## src/rtl/irq_timer_bank_if.sv

```systemverilog
// Control-side bus of the interrupt timer bank: prescaler/channel configuration,
// interrupt mask and the irq / irq_ack handshake with the control unit.
interface irq_timer_bank_if #(
    parameter int unsigned N_CH    = 4,
    parameter int unsigned CNT_W   = 8,
    parameter int unsigned PRESC_W = 8,
    parameter int unsigned ID_W    = 2
);
    logic               presc_we;
    logic [PRESC_W-1:0] presc_val;
    logic               cfg_we;
    logic [ID_W-1:0]    cfg_ch;
    logic [CNT_W-1:0]   cfg_period;
    logic [1:0]         cfg_mode;
    logic [N_CH-1:0]    irq_mask;
    logic               irq_ack;
    logic               irq;
    logic [ID_W-1:0]    irq_id;
    logic [N_CH-1:0]    pending;
    logic [N_CH-1:0]    overrun;
    logic [N_CH-1:0]    active;

    // CPU / control-unit side
    modport master (
        output presc_we, presc_val, cfg_we, cfg_ch, cfg_period, cfg_mode, irq_mask, irq_ack,
        input  irq, irq_id, pending, overrun, active
    );

    // Timer bank side
    modport slave (
        input  presc_we, presc_val, cfg_we, cfg_ch, cfg_period, cfg_mode, irq_mask, irq_ack,
        output irq, irq_id, pending, overrun, active
    );
endinterface

```

## src/rtl/irq_timer_bank.sv

```systemverilog
// Multi-channel down-counter timer bank sharing one prescaler, with pending/overrun
// tracking and a request/acknowledge FSM presenting the lowest unmasked pending channel.
module irq_timer_bank #(
    parameter int unsigned N_CH    = 4,
    parameter int unsigned CNT_W   = 8,
    parameter int unsigned PRESC_W = 8,
    parameter int unsigned ID_W    = 2
) (
    input  logic             clk,
    input  logic             reset,
    irq_timer_bank_if.slave  bus
);
    typedef enum logic {IDLE = 1'b0, SERVE = 1'b1} state_t;

    state_t             state_q;
    logic [PRESC_W-1:0] presc_cnt_q;
    logic [PRESC_W-1:0] presc_lim_q;
    logic               tick;

    logic [CNT_W-1:0]   cnt_q    [N_CH];
    logic [CNT_W-1:0]   period_q [N_CH];
    logic [N_CH-1:0]    active_q;
    logic [N_CH-1:0]    oneshot_q;
    logic [N_CH-1:0]    pending_q;
    logic [N_CH-1:0]    overrun_q;

    logic [N_CH-1:0]    cfg_hit;
    logic [N_CH-1:0]    run;
    logic [N_CH-1:0]    expire;
    logic [N_CH-1:0]    ack_clr;
    logic [N_CH-1:0]    req;
    logic [ID_W-1:0]    sel_id;
    logic [ID_W-1:0]    irq_id_q;
    logic               irq_q;
    logic               cfg_active;
    logic               cfg_oneshot;

    assign tick        = (presc_cnt_q == presc_lim_q);
    assign cfg_active  = (bus.cfg_mode == 2'b01) || (bus.cfg_mode == 2'b10);
    assign cfg_oneshot = (bus.cfg_mode == 2'b10);
    assign req         = pending_q & bus.irq_mask;

    // Shared prescaler: tick in the cycle the count reaches the limit
    always_ff @(posedge clk) begin
        if (reset) begin
            presc_cnt_q <= '0;
            presc_lim_q <= '0;
        end else if (bus.presc_we) begin
            presc_lim_q <= bus.presc_val;
            presc_cnt_q <= '0;
        end else if (tick) begin
            presc_cnt_q <= '0;
        end else begin
            presc_cnt_q <= presc_cnt_q + PRESC_W'(1);
        end
    end

    // Per-channel event decode; a configure write masks the tick on its channel
    always_comb begin
        cfg_hit = '0;
        run     = '0;
        expire  = '0;
        ack_clr = '0;
        for (int unsigned i = 0; i < N_CH; i++) begin
            cfg_hit[i] = bus.cfg_we && (32'(bus.cfg_ch) == i);
            run[i]     = tick && active_q[i] && (period_q[i] != '0) && !cfg_hit[i];
            expire[i]  = run[i] && (cnt_q[i] == CNT_W'(1));
            ack_clr[i] = (state_q == SERVE) && bus.irq_ack && (32'(irq_id_q) == i);
        end
    end

    // Lowest-index unmasked pending channel
    always_comb begin
        sel_id = '0;
        for (int i = int'(N_CH) - 1; i >= 0; i--) begin
            if (req[i]) begin
                sel_id = ID_W'(i);
            end
        end
    end

    always_ff @(posedge clk) begin
        if (reset) begin
            for (int unsigned i = 0; i < N_CH; i++) begin
                cnt_q[i]    <= '0;
                period_q[i] <= '0;
            end
            active_q  <= '0;
            oneshot_q <= '0;
            pending_q <= '0;
            overrun_q <= '0;
        end else begin
            for (int unsigned i = 0; i < N_CH; i++) begin
                if (cfg_hit[i]) begin
                    cnt_q[i]     <= bus.cfg_period;
                    period_q[i]  <= bus.cfg_period;
                    active_q[i]  <= cfg_active;
                    oneshot_q[i] <= cfg_oneshot;
                    pending_q[i] <= 1'b0;
                    overrun_q[i] <= 1'b0;
                end else if (expire[i]) begin
                    // A simultaneous ack of this channel consumes the old pending, so no overrun
                    pending_q[i] <= 1'b1;
                    overrun_q[i] <= overrun_q[i] | (pending_q[i] & ~ack_clr[i]);
                    if (oneshot_q[i]) begin
                        cnt_q[i]    <= '0;
                        active_q[i] <= 1'b0;
                    end else begin
                        cnt_q[i] <= period_q[i];
                    end
                end else begin
                    if (run[i]) begin
                        cnt_q[i] <= cnt_q[i] - CNT_W'(1);
                    end
                    if (ack_clr[i]) begin
                        pending_q[i] <= 1'b0;
                    end
                end
            end
        end
    end

    // Request/acknowledge FSM; SERVE holds irq_id until the CPU acknowledges
    always_ff @(posedge clk) begin
        if (reset) begin
            state_q  <= IDLE;
            irq_q    <= 1'b0;
            irq_id_q <= '0;
        end else begin
            case (state_q)
                IDLE: begin
                    if (|req) begin
                        irq_q    <= 1'b1;
                        irq_id_q <= sel_id;
                        state_q  <= SERVE;
                    end
                end
                SERVE: begin
                    if (bus.irq_ack) begin
                        irq_q   <= 1'b0;
                        state_q <= IDLE;
                    end
                end
                default: begin
                    irq_q   <= 1'b0;
                    state_q <= IDLE;
                end
            endcase
        end
    end

    assign bus.irq     = irq_q;
    assign bus.irq_id  = irq_id_q;
    assign bus.pending = pending_q;
    assign bus.overrun = overrun_q;
    assign bus.active  = active_q;
endmodule

```

## src/flat_wrapper.sv

```systemverilog
// flat-port wrapper written by rule: the top's interface ports become plain ports
module irq_timer_bank_flat 
#(
    parameter int unsigned N_CH    = 4,
    parameter int unsigned CNT_W   = 8,
    parameter int unsigned PRESC_W = 8,
    parameter int unsigned ID_W    = 2
)
  (clk, reset, bus_presc_we, bus_presc_val, bus_cfg_we, bus_cfg_ch, bus_cfg_period, bus_cfg_mode, bus_irq_mask, bus_irq_ack, bus_irq, bus_irq_id, bus_pending, bus_overrun, bus_active);
  irq_timer_bank_if #(.N_CH(N_CH), .CNT_W(CNT_W), .PRESC_W(PRESC_W), .ID_W(ID_W)) bus_i ();
  input  logic clk;
  input  logic reset;
  input wire logic [$bits(bus_i.presc_we)-1:0] bus_presc_we;
  input wire logic [$bits(bus_i.presc_val)-1:0] bus_presc_val;
  input wire logic [$bits(bus_i.cfg_we)-1:0] bus_cfg_we;
  input wire logic [$bits(bus_i.cfg_ch)-1:0] bus_cfg_ch;
  input wire logic [$bits(bus_i.cfg_period)-1:0] bus_cfg_period;
  input wire logic [$bits(bus_i.cfg_mode)-1:0] bus_cfg_mode;
  input wire logic [$bits(bus_i.irq_mask)-1:0] bus_irq_mask;
  input wire logic [$bits(bus_i.irq_ack)-1:0] bus_irq_ack;
  output wire logic [$bits(bus_i.irq)-1:0] bus_irq;
  output wire logic [$bits(bus_i.irq_id)-1:0] bus_irq_id;
  output wire logic [$bits(bus_i.pending)-1:0] bus_pending;
  output wire logic [$bits(bus_i.overrun)-1:0] bus_overrun;
  output wire logic [$bits(bus_i.active)-1:0] bus_active;
  assign bus_i.presc_we = bus_presc_we;
  assign bus_i.presc_val = bus_presc_val;
  assign bus_i.cfg_we = bus_cfg_we;
  assign bus_i.cfg_ch = bus_cfg_ch;
  assign bus_i.cfg_period = bus_cfg_period;
  assign bus_i.cfg_mode = bus_cfg_mode;
  assign bus_i.irq_mask = bus_irq_mask;
  assign bus_i.irq_ack = bus_irq_ack;
  assign bus_irq = bus_i.irq;
  assign bus_irq_id = bus_i.irq_id;
  assign bus_pending = bus_i.pending;
  assign bus_overrun = bus_i.overrun;
  assign bus_active = bus_i.active;
  irq_timer_bank #(.N_CH(N_CH), .CNT_W(CNT_W), .PRESC_W(PRESC_W), .ID_W(ID_W)) u_core (.clk(clk), .reset(reset), .bus(bus_i));
endmodule
```

## config.mk

```make
export PLATFORM = asap7
export DESIGN_NAME = irq_timer_bank_flat
export DESIGN_NICKNAME = d
export VERILOG_FILES = /design/src/rtl/irq_timer_bank_if.sv /design/src/rtl/irq_timer_bank.sv /design/src/flat_wrapper.sv
export SDC_FILE = /design/constraint.sdc
export NUM_CORES = 1
export LEC_CHECK = 0
export BUFFER_PORTS_ARGS = -buffer_cell BUFx2_ASAP7_75t_R
export CAP_MARGIN = 20
export CELL_PAD_IN_SITES_DETAIL_PLACEMENT = 0
export CELL_PAD_IN_SITES_GLOBAL_PLACEMENT = 2
export CORE_UTILIZATION = 43
export CORNER = WC
export CTS_CLUSTER_DIAMETER = 5
export CTS_CLUSTER_SIZE = 40
export DETAILED_ROUTE_END_ITERATION = 8
export HOLD_SLACK_MARGIN = 15.0
export PLACE_DENSITY_LB_ADDON = 0.1
export SYNTH_ARGS = -nofsm -noshare
export SYNTH_HDL_FRONTEND = slang
export SYNTH_SLANG_ARGS = --single-unit
```

## constraint.sdc

```tcl
# times in ps, capacitances in fF
create_clock -name clk -period 1069 [get_ports clk]
set_input_delay 106.9 -clock clk [delete_from_list [all_inputs] [get_ports clk]]
set_output_delay 106.9 -clock clk [all_outputs]
set_load 5 [all_outputs]
```

# After elaboration in Yosys (flattened, before gate mapping)
# Memory sizes are Yosys's and may differ from the RTL's.
# Cells that the tools add are included.
dict set report word_totals {
  reg_bits 36
  mem_bits_rw 64
  in_bits 29
  output_inout_bits 15
  word_cells 261
  n_memories 2
}
dict set report classes {
  n_addsub 5
  n_eq_ne 15
  muxes 124
  bitwise 34
  n_reduce_logical 60
}
# name depth width rd rd_ports_with_merged_regs wr line_no
set memory_table {}
lappend memory_table {u_core.cnt_q 4 8 4 0 4 irq_timer_bank.sv:20} ;# logic [CNT_W-1:0] cnt_q [N_CH];
lappend memory_table {u_core.period_q 4 8 4 0 4 irq_timer_bank.sv:21} ;# logic [CNT_W-1:0] period_q [N_CH];
# op count
set op_table {}
lappend op_table {{8-bit two-way mux} 20}
lappend op_table {{1-bit two-way mux} 98}
lappend op_table {{8-bit by 1-bit == test with 1-bit output (second input constant)} 4}
lappend op_table {{8-bit nonzero test} 4}
lappend op_table {{8-bit by 1-bit subtractor with 8-bit output (second input constant)} 4}
lappend op_table {{1-bit logical AND} 25}
lappend op_table {{1-bit OR} 24}
lappend op_table {{2-bit nonzero test} 12}
lappend op_table {{2-bit AND reduction} 6}
lappend op_table {{2-bit == test (second input constant)} 5}
lappend op_table {{8-bit by 1-bit adder with 8-bit output (second input constant)} 1}
lappend op_table {{8-bit == test} 1}
lappend op_table {{2-bit two-way mux} 4}
lappend op_table {{2-bit OR reduction} 4}
lappend op_table {{2-bit by 1-bit == test with 1-bit output (second input constant)} 3}
lappend op_table {{1-bit NOT} 5}
lappend op_table {{1-bit bitwise AND} 4}
lappend op_table {{4-bit bitwise AND} 1}
lappend op_table {{1-bit zero test} 4}
lappend op_table {{2-bit zero test} 2}
lappend op_table {{1-bit one-hot mux with 2 select lines} 2}
lappend op_table {{4-bit OR reduction} 1}
lappend op_table {{3-bit OR reduction} 1}
lappend op_table {{2-bit by 1-bit != test with 1-bit output (second input constant)} 1}
lappend op_table {{2 further kinds} 2}

# Logic depth before layout (Yosys ltp)
# Gate-level depths: netlist (run 1).
dict set report logic_depth {
  word_depth 12
  depth_mapped 9
  mapped_depth_nobuf 6
}

# Worst setup path after synthesis (run 1)
# OpenSTA, ideal clock, no wires.
dict set report synth_timing {
  path_type {flip-flop to flip-flop}
  startpoint {register u_core.presc_cnt_q[0]}
  endpoint {memory u_core.cnt_q[1][3]}
  setup_time_ps 27.6
  t_arrival_ps 443.2
  required_ps 1041.4
  setup_slack_ps 598.2
  stages_incl_launch_ff 10
  cell_sequence {DFFHQNx1 XNOR2x2 AND4x2 AND3x1 BUFx3 BUFx6f AO21x1 AO21x1 AO32x1 BUFx2}
}
# element line_no
set synth_rtl {}
lappend synth_rtl {{start, declared} irq_timer_bank.sv:16} ;# logic [PRESC_W-1:0] presc_cnt_q;
lappend synth_rtl {{start signal, assigned} irq_timer_bank.sv:54} ;# presc_cnt_q <= presc_cnt_q + PRESC_W'(1);
lappend synth_rtl {{end, declared} irq_timer_bank.sv:20}

==> results.py, run 1 <==
metrics = {
    "sta": {
        "hold_viol": 0,
        "finalCriticalPeriod_ps": 550,
        "worst_slew_pin_slew_ps": 201,
        "setup_viol_count_final": 0,
        "setup_slack_ps": 519,
        "timing.fmax_mhz": 1820,
        "max_slew_margin": 0.372,
        "fin_skew_ps": 8.49,
        "slew_violations": 0,
        "fin_tns_setup_ps": 0,
        "period_share": 0.515,
        "grt_setup_unrepaired": "no",
    },
    "floorplan": {
        "core_area_um2": 193,
        "ioPinCount": 44,
        "floorplan.initialDensity": 0.440,
        "die_area_um2": 257,
        "die_h_um": 16.0,
        "num_rows": 51,
        "chipWidth_um": 16.0,
    },
    "pwr": {
        "power.density_mw_per_mm2": 2140,
        "p_sw_mw": 0.0484,
        "p_sw_frac": 0.260,
        "combPwrFrac": 0.168,
        "p_total_mw": 0.186,
        "p_int_mw": 0.136,
        "clkPwrFrac": 0.330,
        "pwr-share-seq": 0.503,
        "p_leak_nw": 1020,
        "peakVddDrop_mv": 0.852,
    },
    "grt": {
        "grt.total_usage": 0.0830,
        "grt_max_degree": 27,
        "grt_pass1_vias": 5345,
        "grtUsagem2": 0.204,
        "grt_most_used_layer": "M2",
        "use_m3": 0.158,
        "grt_use_m4": 0.0243,
        "overflow": 0,
        "grt_first_pass_wirelength_um": 2780,
    },
    "setup_path": {
        "critPathBufInv": 3,
        "worst_ep_arrival_time_ps": 642,
        "worstReg2RegEnd": "u_core.cnt_q[1][0]",
        "critPathMaxFanout": 26,
        "cpMostUsedCell": "BUFx2",
        "rrSetupSlack_ps": 522,
        "crit_family": "simple AND/OR/NAND/NOR gates",
        "worst_path_max_delay_cell": "AND3x1",
        "start_kind": "input port",
        "crit_path_end_kind": "flip-flop",
        "worst_path_largest_cell_delay_ps": 139,
        "crit_required_ps": 1160,
        "reg2regPathDepth": 6,
        "critPathKind": "in2reg",
        "path_cells": "BUFx2 -> INVx2 -> BUFx2 -> AND3x1 -> NAND3x1 -> OR2x2 -> AO32x1",
        "crit_start": "reset",
        "rr_startpoint": "u_core.presc_cnt_q[0]",
    },
    "route": {
        "drtIter0Drc": 97,
        "routed_wl_um": 1770,
        "route.vias.total": 5779,
        "ant_nets": 0,
        "wl_per_cell_um": 2.31,
        "firstDrtPassIters": 3,
        "viasPerCell": 7.54,
        "post-route-drc-count": 0,
    },
    "logic_synthesis": {
        "async_reset_ff_frac": 0,
        "ys_warn_count": 1,
        "netlist-cell-type-count": 39,
        "ys.flop_type": "DFFHQNx1",
        "yosysSeqAreaShare": 0.344,
        "syn_area_um2": 84.8,
        "ys_seq_elements": 100,
        "syn_area_per_cell_um2": 0.123,
        "syn_nets": 720,
        "synth_cells": 691,
    },
    "final_layout": {
        "antenna_cells": 0,
        "regArea_um2": 29.2,
        "num-fill-cells": 998,
        "drive_above_1_share": 0.301,
        "area_delta_synth_final_pct": 2.36,
        "multi_input_area_um2": 44.6,
        "final_nets": 688,
    },
    "place": {
        "hpwl_um": 1290,
        "port_buffers": 43,
        "place_congestion": 0.555,
        "dp_slack_ps": 427,
    },
    "cts": {
        "clkSinkCount": 100,
        "clockBufferDepth": 2,
        "hold_buffers": 0,
        "clk_latency_ps": 99,
        "cts_resized": 0,
        "root_buffer": "BUFx4",
        "cts_setup_buffers": 0,
        "cts_tree": "built",
        "cts_buffers": 9,
        "htree_levels": 3,
        "path_clk_slew_ps": 48,
    },
    "worst_hold_path": {
        "min_path_cells": 2,
        "holdPathEnd": "u_core.period_q[3][1]",
        "min_from": "bus_cfg_period[1]",
        "holdCritPathClass": "in2reg",
    },
    "job": {
        "drv_cap": 0,
    },
    "status": {
        "status": "finished clean",
    },
}
-- synth_stat cells, drive strengths merged, types with 2 or more instances --
library cell	count	area, um2
OAI21	9	1.05
AO222	2	0.350
NAND3	5	0.802
OR2	32	2.80
OA211	22	2.57
OR3	10	0.875
AND3	33	2.89
NOR2	9	0.787
AOI211	2	0.350
OA21	14	1.43
BUF	87	6.68
XNOR2	29	4.65
NOR3	2	0.452
INV	99	4.33
AND4	27	2.78
AO32	55	6.42
XOR2	7	1.12
NAND2	36	3.15
AO21	41	3.60
DFFHQN	100	29.2
AND5	5	0.933
AND2	25	2.25
AOI21	7	0.816
AO22	18	2.36
OR4	4	0.408
AO221	6	0.875
-- how the worst max path moves through the flow --
stage / endpoint / slack [ps] / cells after the start
floorplan: u_core.cnt_q[1][3] / 598 / 9
global placement: u_core.cnt_q[1][0] / 433 / 7
detailed placement: u_core.cnt_q[1][0] / 427 / 7
CTS: u_core.cnt_q[1][0] / 523 / 6
global route: u_core.cnt_q[1][0] / 502 / 6
finish: u_core.cnt_q[1][0] / 519 / 7
-- metal layers --
layer | routed length (um) | share of wire
M2 | 798 | 0.45
M3 | 824 | 0.47
M4 | 115 | 0.065
M5 | 34 | 0.019
M6 | 0 | 0
M7 | 0 | 0
-- state kept, by name, indices dropped and copies added (netlist names) --
signal,cells
u_core.bus.active,4
u_core.bus.irq,1
u_core.bus.irq_id,2
u_core.bus.overrun,4
u_core.bus.pending,4
u_core.cnt_q,32
u_core.oneshot_q,4
u_core.period_q,32
u_core.presc_cnt_q,8
u_core.presc_lim_q,8
u_core.state_q,1
-- cell type report --
type,count,share of cell area
clock buffer,14,0.0240
clock inverter,2,0.00454
inverter,99,0.0501
multi-input combinational,405,0.514
sequential,100,0.336
tap,102,0.0343
timing repair buffer,44,0.0370
-- power groups by stage --
stage | logic, mW | registers (mW) | clock network [mW]
after CTS | 0.0311 | 0.0934 | 0.0624
after detailed placement | 0.0310 | 0.0972 | 0
after global routing | 0.0326 | 0.0937 | 0.0652
final | 0.0311 | 0.0934 | 0.0613
after global placement | 0.0309 | 0.0972 | 0
after floorplan | 0.0285 | 0.0967 | 0
-- layout by cell type, fill, tap and decap left out, types with 3 or more instances in the layout --
master / netlist / routed
NAND2x1: 36 / 36
OA21x2: 14 / 14
AND5x1: 3 / 3
AND4x1: 25 / 25
XNOR2x2: 29 / 29
OAI21x1: 9 / 9
DFFHQNx1: 100 / 100
AO221x1: 6 / 6
NOR2x1: 9 / 9
OR4x1: 4 / 4
BUFx2: 72 / 44
AND3x1: 33 / 33
AO21x1: 40 / 40
AND2x2: 24 / 24
BUFx4: 0 / 9
BUFx10: 0 / 3
OR3x1: 10 / 10
AO32x1: 55 / 55
XOR2x2: 7 / 7
AO22x1: 18 / 18
OA211x2: 22 / 22
NAND3x1: 5 / 5
INVx1: 99 / 98
AOI21x1: 7 / 7
OR2x2: 32 / 32
-- per-stage QoR --
stage / hold slack (ps) / instances / util / area (um2)
floorplan: 76.3 / 691 / - / 84.8
global placement: 78.9 / 750 / 0.438 / 84.3
detailed placement: 80.3 / 750 / 0.438 / 84.3
CTS: 46.1 / 766 / 0.451 / 86.8
global route: 41.1 / 766 / 0.451 / 86.8
finish: 50.7 / 766 / 0.451 / 86.8
-- cells by family (layout without fill, tap and decap cells) --
logic type | after synthesis | in the layout | share of synthesized area
compound gates | 180 | 180 | 0.243
xor+xnor | 36 | 36 | 0.0681
buf+inv | 186 | 159 | 0.130
flops | 100 | 100 | 0.344
simple gates | 189 | 189 | 0.215
(Power assumes the default switching activity.)
==> run 2, diff against run 1 <==
- CORE_UTILIZATION: 43 -> 40
- clock period: 1069 -> 540 ps (I/O delays scaled with it)
==> run 2 against run 1 <==
- cell area up 2.9%
- wire length up 4.7%
- count of clock-buffer cells in the layout down 4
- critical path type is now reg2reg
- hold slack worse by 30 ps
- first-iteration DRC count up 33%
- largest power group unchanged
- utilization down 2.1 points
- via count up 3.4%
- cell count up 5.2%
- die area up 6.5%
- setup slack worse by 480 ps
==> results.py, run 2 (synthesis gave the netlist of run 1 again) <==
metrics = {
    "status": {
        "status": "finished clean",
    },
    "setup_path": {
        "reg2regPathDepth": 7,
        "crit_path_end_kind": "flip-flop",
        "rr_startpoint": "u_core.presc_cnt_q[1]",
        "path_cells": "XNOR2x2 -> AND4x2 -> AND5x2 -> BUFx2 -> NAND2x1 -> OA211x2 -> AO21x1",
        "worst_path_largest_cell_delay_ps": 115,
        "critPathKind": "reg2reg",
        "start_kind": "flip-flop",
        "worst_path_max_delay_cell": "DFFHQNx1",
        "worst_ep_arrival_time_ps": 596,
        "crit_required_ps": 638,
        "crit_start": "u_core.presc_cnt_q[1]",
        "critPathMaxFanout": 14,
    },
    "cts": {
        "clk_latency_ps": 101,
        "htree_levels": 3,
        "clkSinkCount": 100,
        "root_buffer": "BUFx4",
        "hold_buffers": 21,
        "cts_buffers": 9,
        "cts_resized": 0,
        "path_clk_slew_ps": 51,
        "cts_tree": "built",
        "clockBufferDepth": 2,
        "cts_setup_buffers": 0,
    },
    "final_layout": {
        "design_area_um2": 89.3,
        "drive_above_1_share": 0.337,
        "stdcell_count": 806,
        "final_cell_mix": "100 x DFFHQNx1, 98 x INVx1, 78 x BUFx2, 55 x AO32x1, 40 x AO21x1",
        "final_nets": 724,
        "antenna_cells": 0,
        "area_delta_synth_final_pct": 5.28,
        "final_util": 0.429,
        "num-fill-cells": 1046,
        "final_common_cell": "DFFHQNx1",
        "reg.largest.list": "u_core.cnt_q x32, u_core.period_q x32",
    },
    "route": {
        "wl_per_cell_um": 2.30,
        "post-route-drc-count": 0,
        "firstDrtPassIters": 4,
        "viasPerCell": 7.41,
        "wl_m3_um": 935,
        "ant_nets": 0,
        "drtIter0Drc": 129,
        "route.vias.total": 5975,
        "routed_wl_um": 1860,
        "wl_m2_um": 754,
        "m4_wirelength_um": 120,
    },
    "grt": {
        "grt_first_pass_wirelength_um": 2860,
        "grt_pass1_vias": 5505,
        "grt_max_degree": 22,
        "overflow": 0,
        "grt.total_usage": 0.0813,
    },
    "floorplan": {
        "num_rows": 53,
        "die_h_um": 16.6,
        "core_area_um2": 208,
        "floorplan.initialDensity": 0.408,
        "chipWidth_um": 16.6,
        "die_area_um2": 274,
        "ioPinCount": 44,
    },
    "sta": {
        "finalCriticalPeriod_ps": 498,
        "slew_violations": 0,
        "setup_slack_ps": 41.6,
        "hold_viol": 0,
        "fin_tns_setup_ps": 0,
        "fin_skew_ps": 8.78,
        "worst_slew_pin_slew_ps": 137,
        "timing.fmax_mhz": 2010,
        "setup_viol_count_final": 0,
        "period_share": 0.923,
        "grt_setup_unrepaired": "no",
        "max_slew_margin": 0.571,
    },
    "worst_hold_path": {
        "min_path_cells": 3,
        "min_from": "bus_presc_val[0]",
        "holdCritPathClass": "in2reg",
    },
    "job": {
        "drv_cap": 0,
    },
    "pwr": {
        "p_leak_nw": 1040,
        "power.density_mw_per_mm2": 3940,
        "peakVddDrop_mv": 1.49,
    },
    "place": {
        "hpwl_um": 1370,
        "dp_slack_ps": 53.2,
        "place_congestion": 0.577,
        "dp.cells": 764,
        "port_buffers": 43,
        "dpl_cell_area_um2": 85.2,
    },
}
[run 2: critical path, delay by kind of cell (launching register included)]
family	cells	cell delay [ps]
compound gates	2	85
xor+xnor	1	56
buf+inv	1	54
flops	1	115
simple gates	3	182
[run 2: layout make-up]
| cell class | instances | area (um2) | share of cell area |
|---|---|---|---|
| flip-flops and latches | 100 | 29.2 | 0.327 |
| clock inverters | 6 | 1.06 | 0.0119 |
| repair buffers | 80 | 5.86 | 0.0657 |
| multi-input cells | 405 | 44.6 | 0.500 |
| well taps | 106 | 3.09 | 0.0346 |
| clock buffers | 10 | 1.12 | 0.0126 |
| inverters | 99 | 4.34 | 0.0487 |
[run 2: power breakdown]
part           switching (mW)  internal, mW
registers             0.00554         0.179
logic                  0.0306        0.0330
clock network          0.0662        0.0363
total                   0.102         0.248
[run 2: per-layer routing]
metal	GRT usage	part of all wire	vias to the layer above
M7	0	0	-
M6	0	0	0
M5	0.0200	0.025	0
M4	0.0170	0.065	44
M3	0.167	0.50	261
M2	0.190	0.41	3288
M1	-	-	2382
[run 2: worst paths after layout]
check,endpoint,slack [ps]
max,u_core.bus.active[0],42
min,u_core.presc_lim_q[0],21
max reg2reg,u_core.bus.active[0],42
min reg2reg,u_core.bus.overrun[3],78
[run 2: per-stage QoR]
step	hold slack [ps]	total power [mW]
after detailed placement	79.1	0.254
after CTS	17.7	0.354
after floorplan	65.5	0.247
after global placement	79.7	0.254
after global routing	15.6	0.362
final	20.9	0.352
==> run 3, diff against run 2 <==
- CAP_MARGIN: 20 -> default
- MAX_ROUTING_LAYER: default -> M5
- SKIP_CTS_REPAIR_TIMING: default -> 1
==> run 3 against run 2 <==
- cell count grew 0.12%
- sequential cell count unchanged
- power grew 4.1%
- cell area grew 0.28%
- clock power up 14%
- fmax rose by 0.23%
- register-to-register slack about the same
- sequential share of layout area is 0.090 points lower
- via count decreased by 0.30%
- non-clock buffer count increased by 1
- critical path depth is 1 lower
- setup slack improved by 1.2 ps
- critical endpoint is now u_core.cnt_q[3][6]
==> results.py, run 3 (synthesis gave the netlist of run 1 again) <==
metrics = {
    "cts": {
        "clockBufferDepth": 2,
        "root_buffer": "BUFx4",
        "htree_levels": 3,
        "path_clk_slew_ps": 51,
        "cts_tree": "built",
        "cts_buffers": 9,
        "clk_latency_ps": 101,
        "clkSinkCount": 100,
    },
    "route": {
        "drtIter0Drc": 138,
        "post-route-drc-count": 0,
        "ant_nets": 0,
        "route.vias.total": 5957,
        "firstDrtPassIters": 4,
        "wl_per_cell_um": 2.28,
        "viasPerCell": 7.38,
        "routed_wl_um": 1840,
    },
    "final_layout": {
        "stdcell_count": 807,
        "final_cell_mix": "100 x DFFHQNx1, 98 x INVx1, 79 x BUFx2, 55 x AO32x1, 40 x AO21x1",
        "final_util": 0.431,
        "regArea_um2": 29.2,
        "final_nets": 725,
        "antenna_cells": 0,
        "drive_above_1_share": 0.338,
        "num-fill-cells": 1062,
        "multi_input_area_um2": 44.6,
        "area_delta_synth_final_pct": 5.57,
        "final_common_cell": "DFFHQNx1",
        "design_area_um2": 89.5,
        "reg.largest.list": "u_core.cnt_q x32, u_core.period_q x32",
    },
    "grt": {
        "grt.total_usage": 0.105,
        "grt_pass1_vias": 5388,
        "grt_max_degree": 22,
        "grt_first_pass_wirelength_um": 2860,
        "overflow": 0,
    },
    "pwr": {
        "p_sw_mw": 0.103,
        "clkPwrFrac": 0.320,
        "p_sw_frac": 0.281,
        "peakVddDrop_mv": 1.54,
        "p_int_mw": 0.262,
        "p_total_mw": 0.366,
        "p_leak_nw": 1050,
        "pwr-share-seq": 0.504,
        "combPwrFrac": 0.176,
        "power.density_mw_per_mm2": 4090,
    },
    "setup_path": {
        "critPathKind": "reg2reg",
        "worst_ep_arrival_time_ps": 577,
        "worstReg2RegEnd": "u_core.cnt_q[3][6]",
        "start_kind": "flip-flop",
        "crit_path_end_kind": "flip-flop",
        "reg2regPathDepth": 6,
        "crit_start": "u_core.presc_cnt_q[1]",
        "rrSetupSlack_ps": 43,
        "rr_startpoint": "u_core.presc_cnt_q[1]",
        "crit_required_ps": 619,
        "critPathMaxFanout": 6,
    },
    "place": {
        "hpwl_um": 1360,
        "port_buffers": 43,
        "dpl_cell_area_um2": 85.2,
        "dp.cells": 764,
        "dp_slack_ps": 54.0,
        "place_congestion": 0.602,
    },
    "floorplan": {
        "chipWidth_um": 16.6,
        "num_rows": 53,
        "core_area_um2": 208,
        "die_area_um2": 274,
        "die_h_um": 16.6,
        "ioPinCount": 44,
        "floorplan.initialDensity": 0.408,
    },
    "sta": {
        "fin_tns_setup_ps": 0,
        "max_slew_margin": 0.581,
        "worst_slew_pin_slew_ps": 134,
        "grt_setup_unrepaired": "no",
        "setup_slack_ps": 42.8,
        "slew_violations": 0,
        "finalCriticalPeriod_ps": 497,
        "period_share": 0.921,
        "timing.fmax_mhz": 2010,
        "setup_viol_count_final": 0,
        "hold_viol": 0,
        "holdWs_ps": 21.9,
        "fin_skew_ps": 8.64,
    },
    "job": {
        "drv_cap": 0,
    },
    "worst_hold_path": {
        "min_from": "bus_presc_val[0]",
        "min_path_cells": 3,
        "holdCritPathClass": "in2reg",
        "holdPathEnd": "u_core.presc_lim_q[0]",
    },
    "status": {
        "status": "finished clean",
    },
}
[run 3: how the worst max path moves through the flow]
stage | cells after the start | slack (ps) | endpoint
final | 6 | 43 | u_core.cnt_q[3][6]
after global routing | 6 | 28 | u_core.cnt_q[3][6]
after CTS | 6 | 44 | u_core.cnt_q[3][6]
after detailed placement | 6 | 54 | u_core.cnt_q[3][6]
after global placement | 6 | 59 | u_core.cnt_q[0][1]
after floorplan | 9 | 69 | u_core.cnt_q[1][3]
[run 3: cell type report]
type,instances,area share
clock buffers,11,0.0174
clock inverters,5,0.00896
inverters,99,0.0485
multi-input cells,405,0.499
flip-flops and latches,100,0.326
well taps,106,0.0345
repair buffers,81,0.0663
[run 3: critical path, stage by stage, from the launching register on]
cell      delay, ps
DFFHQNx1        115
XOR2x2           52
OR4x1            58
OR5x1           110
NOR3x1           52
AND2x2           48
AO221x1          39
[run 3: per-layer routing]
metal / GRT usage / vias to the layer above / wire [um]
M6: - / 0 / 0
M1: - / 2384 / -
M7: - / - / 0
M5: 0.0216 / 0 / 46
M3: 0.163 / 232 / 923
M4: 0.0170 / 44 / 90
M2: 0.191 / 3297 / 782
[run 3: power groups by stage]
stage	Clock, mW	Sequential (mW)	Combinational [mW]
2_1_floorplan	0	0.191	0.0556
3_3_place_gp	0	0.192	0.0619
3_5_place_dp	0	0.192	0.0620
4_1_cts	0.119	0.185	0.0622
5_1_grt	0.123	0.185	0.0678
6_report	0.117	0.185	0.0645
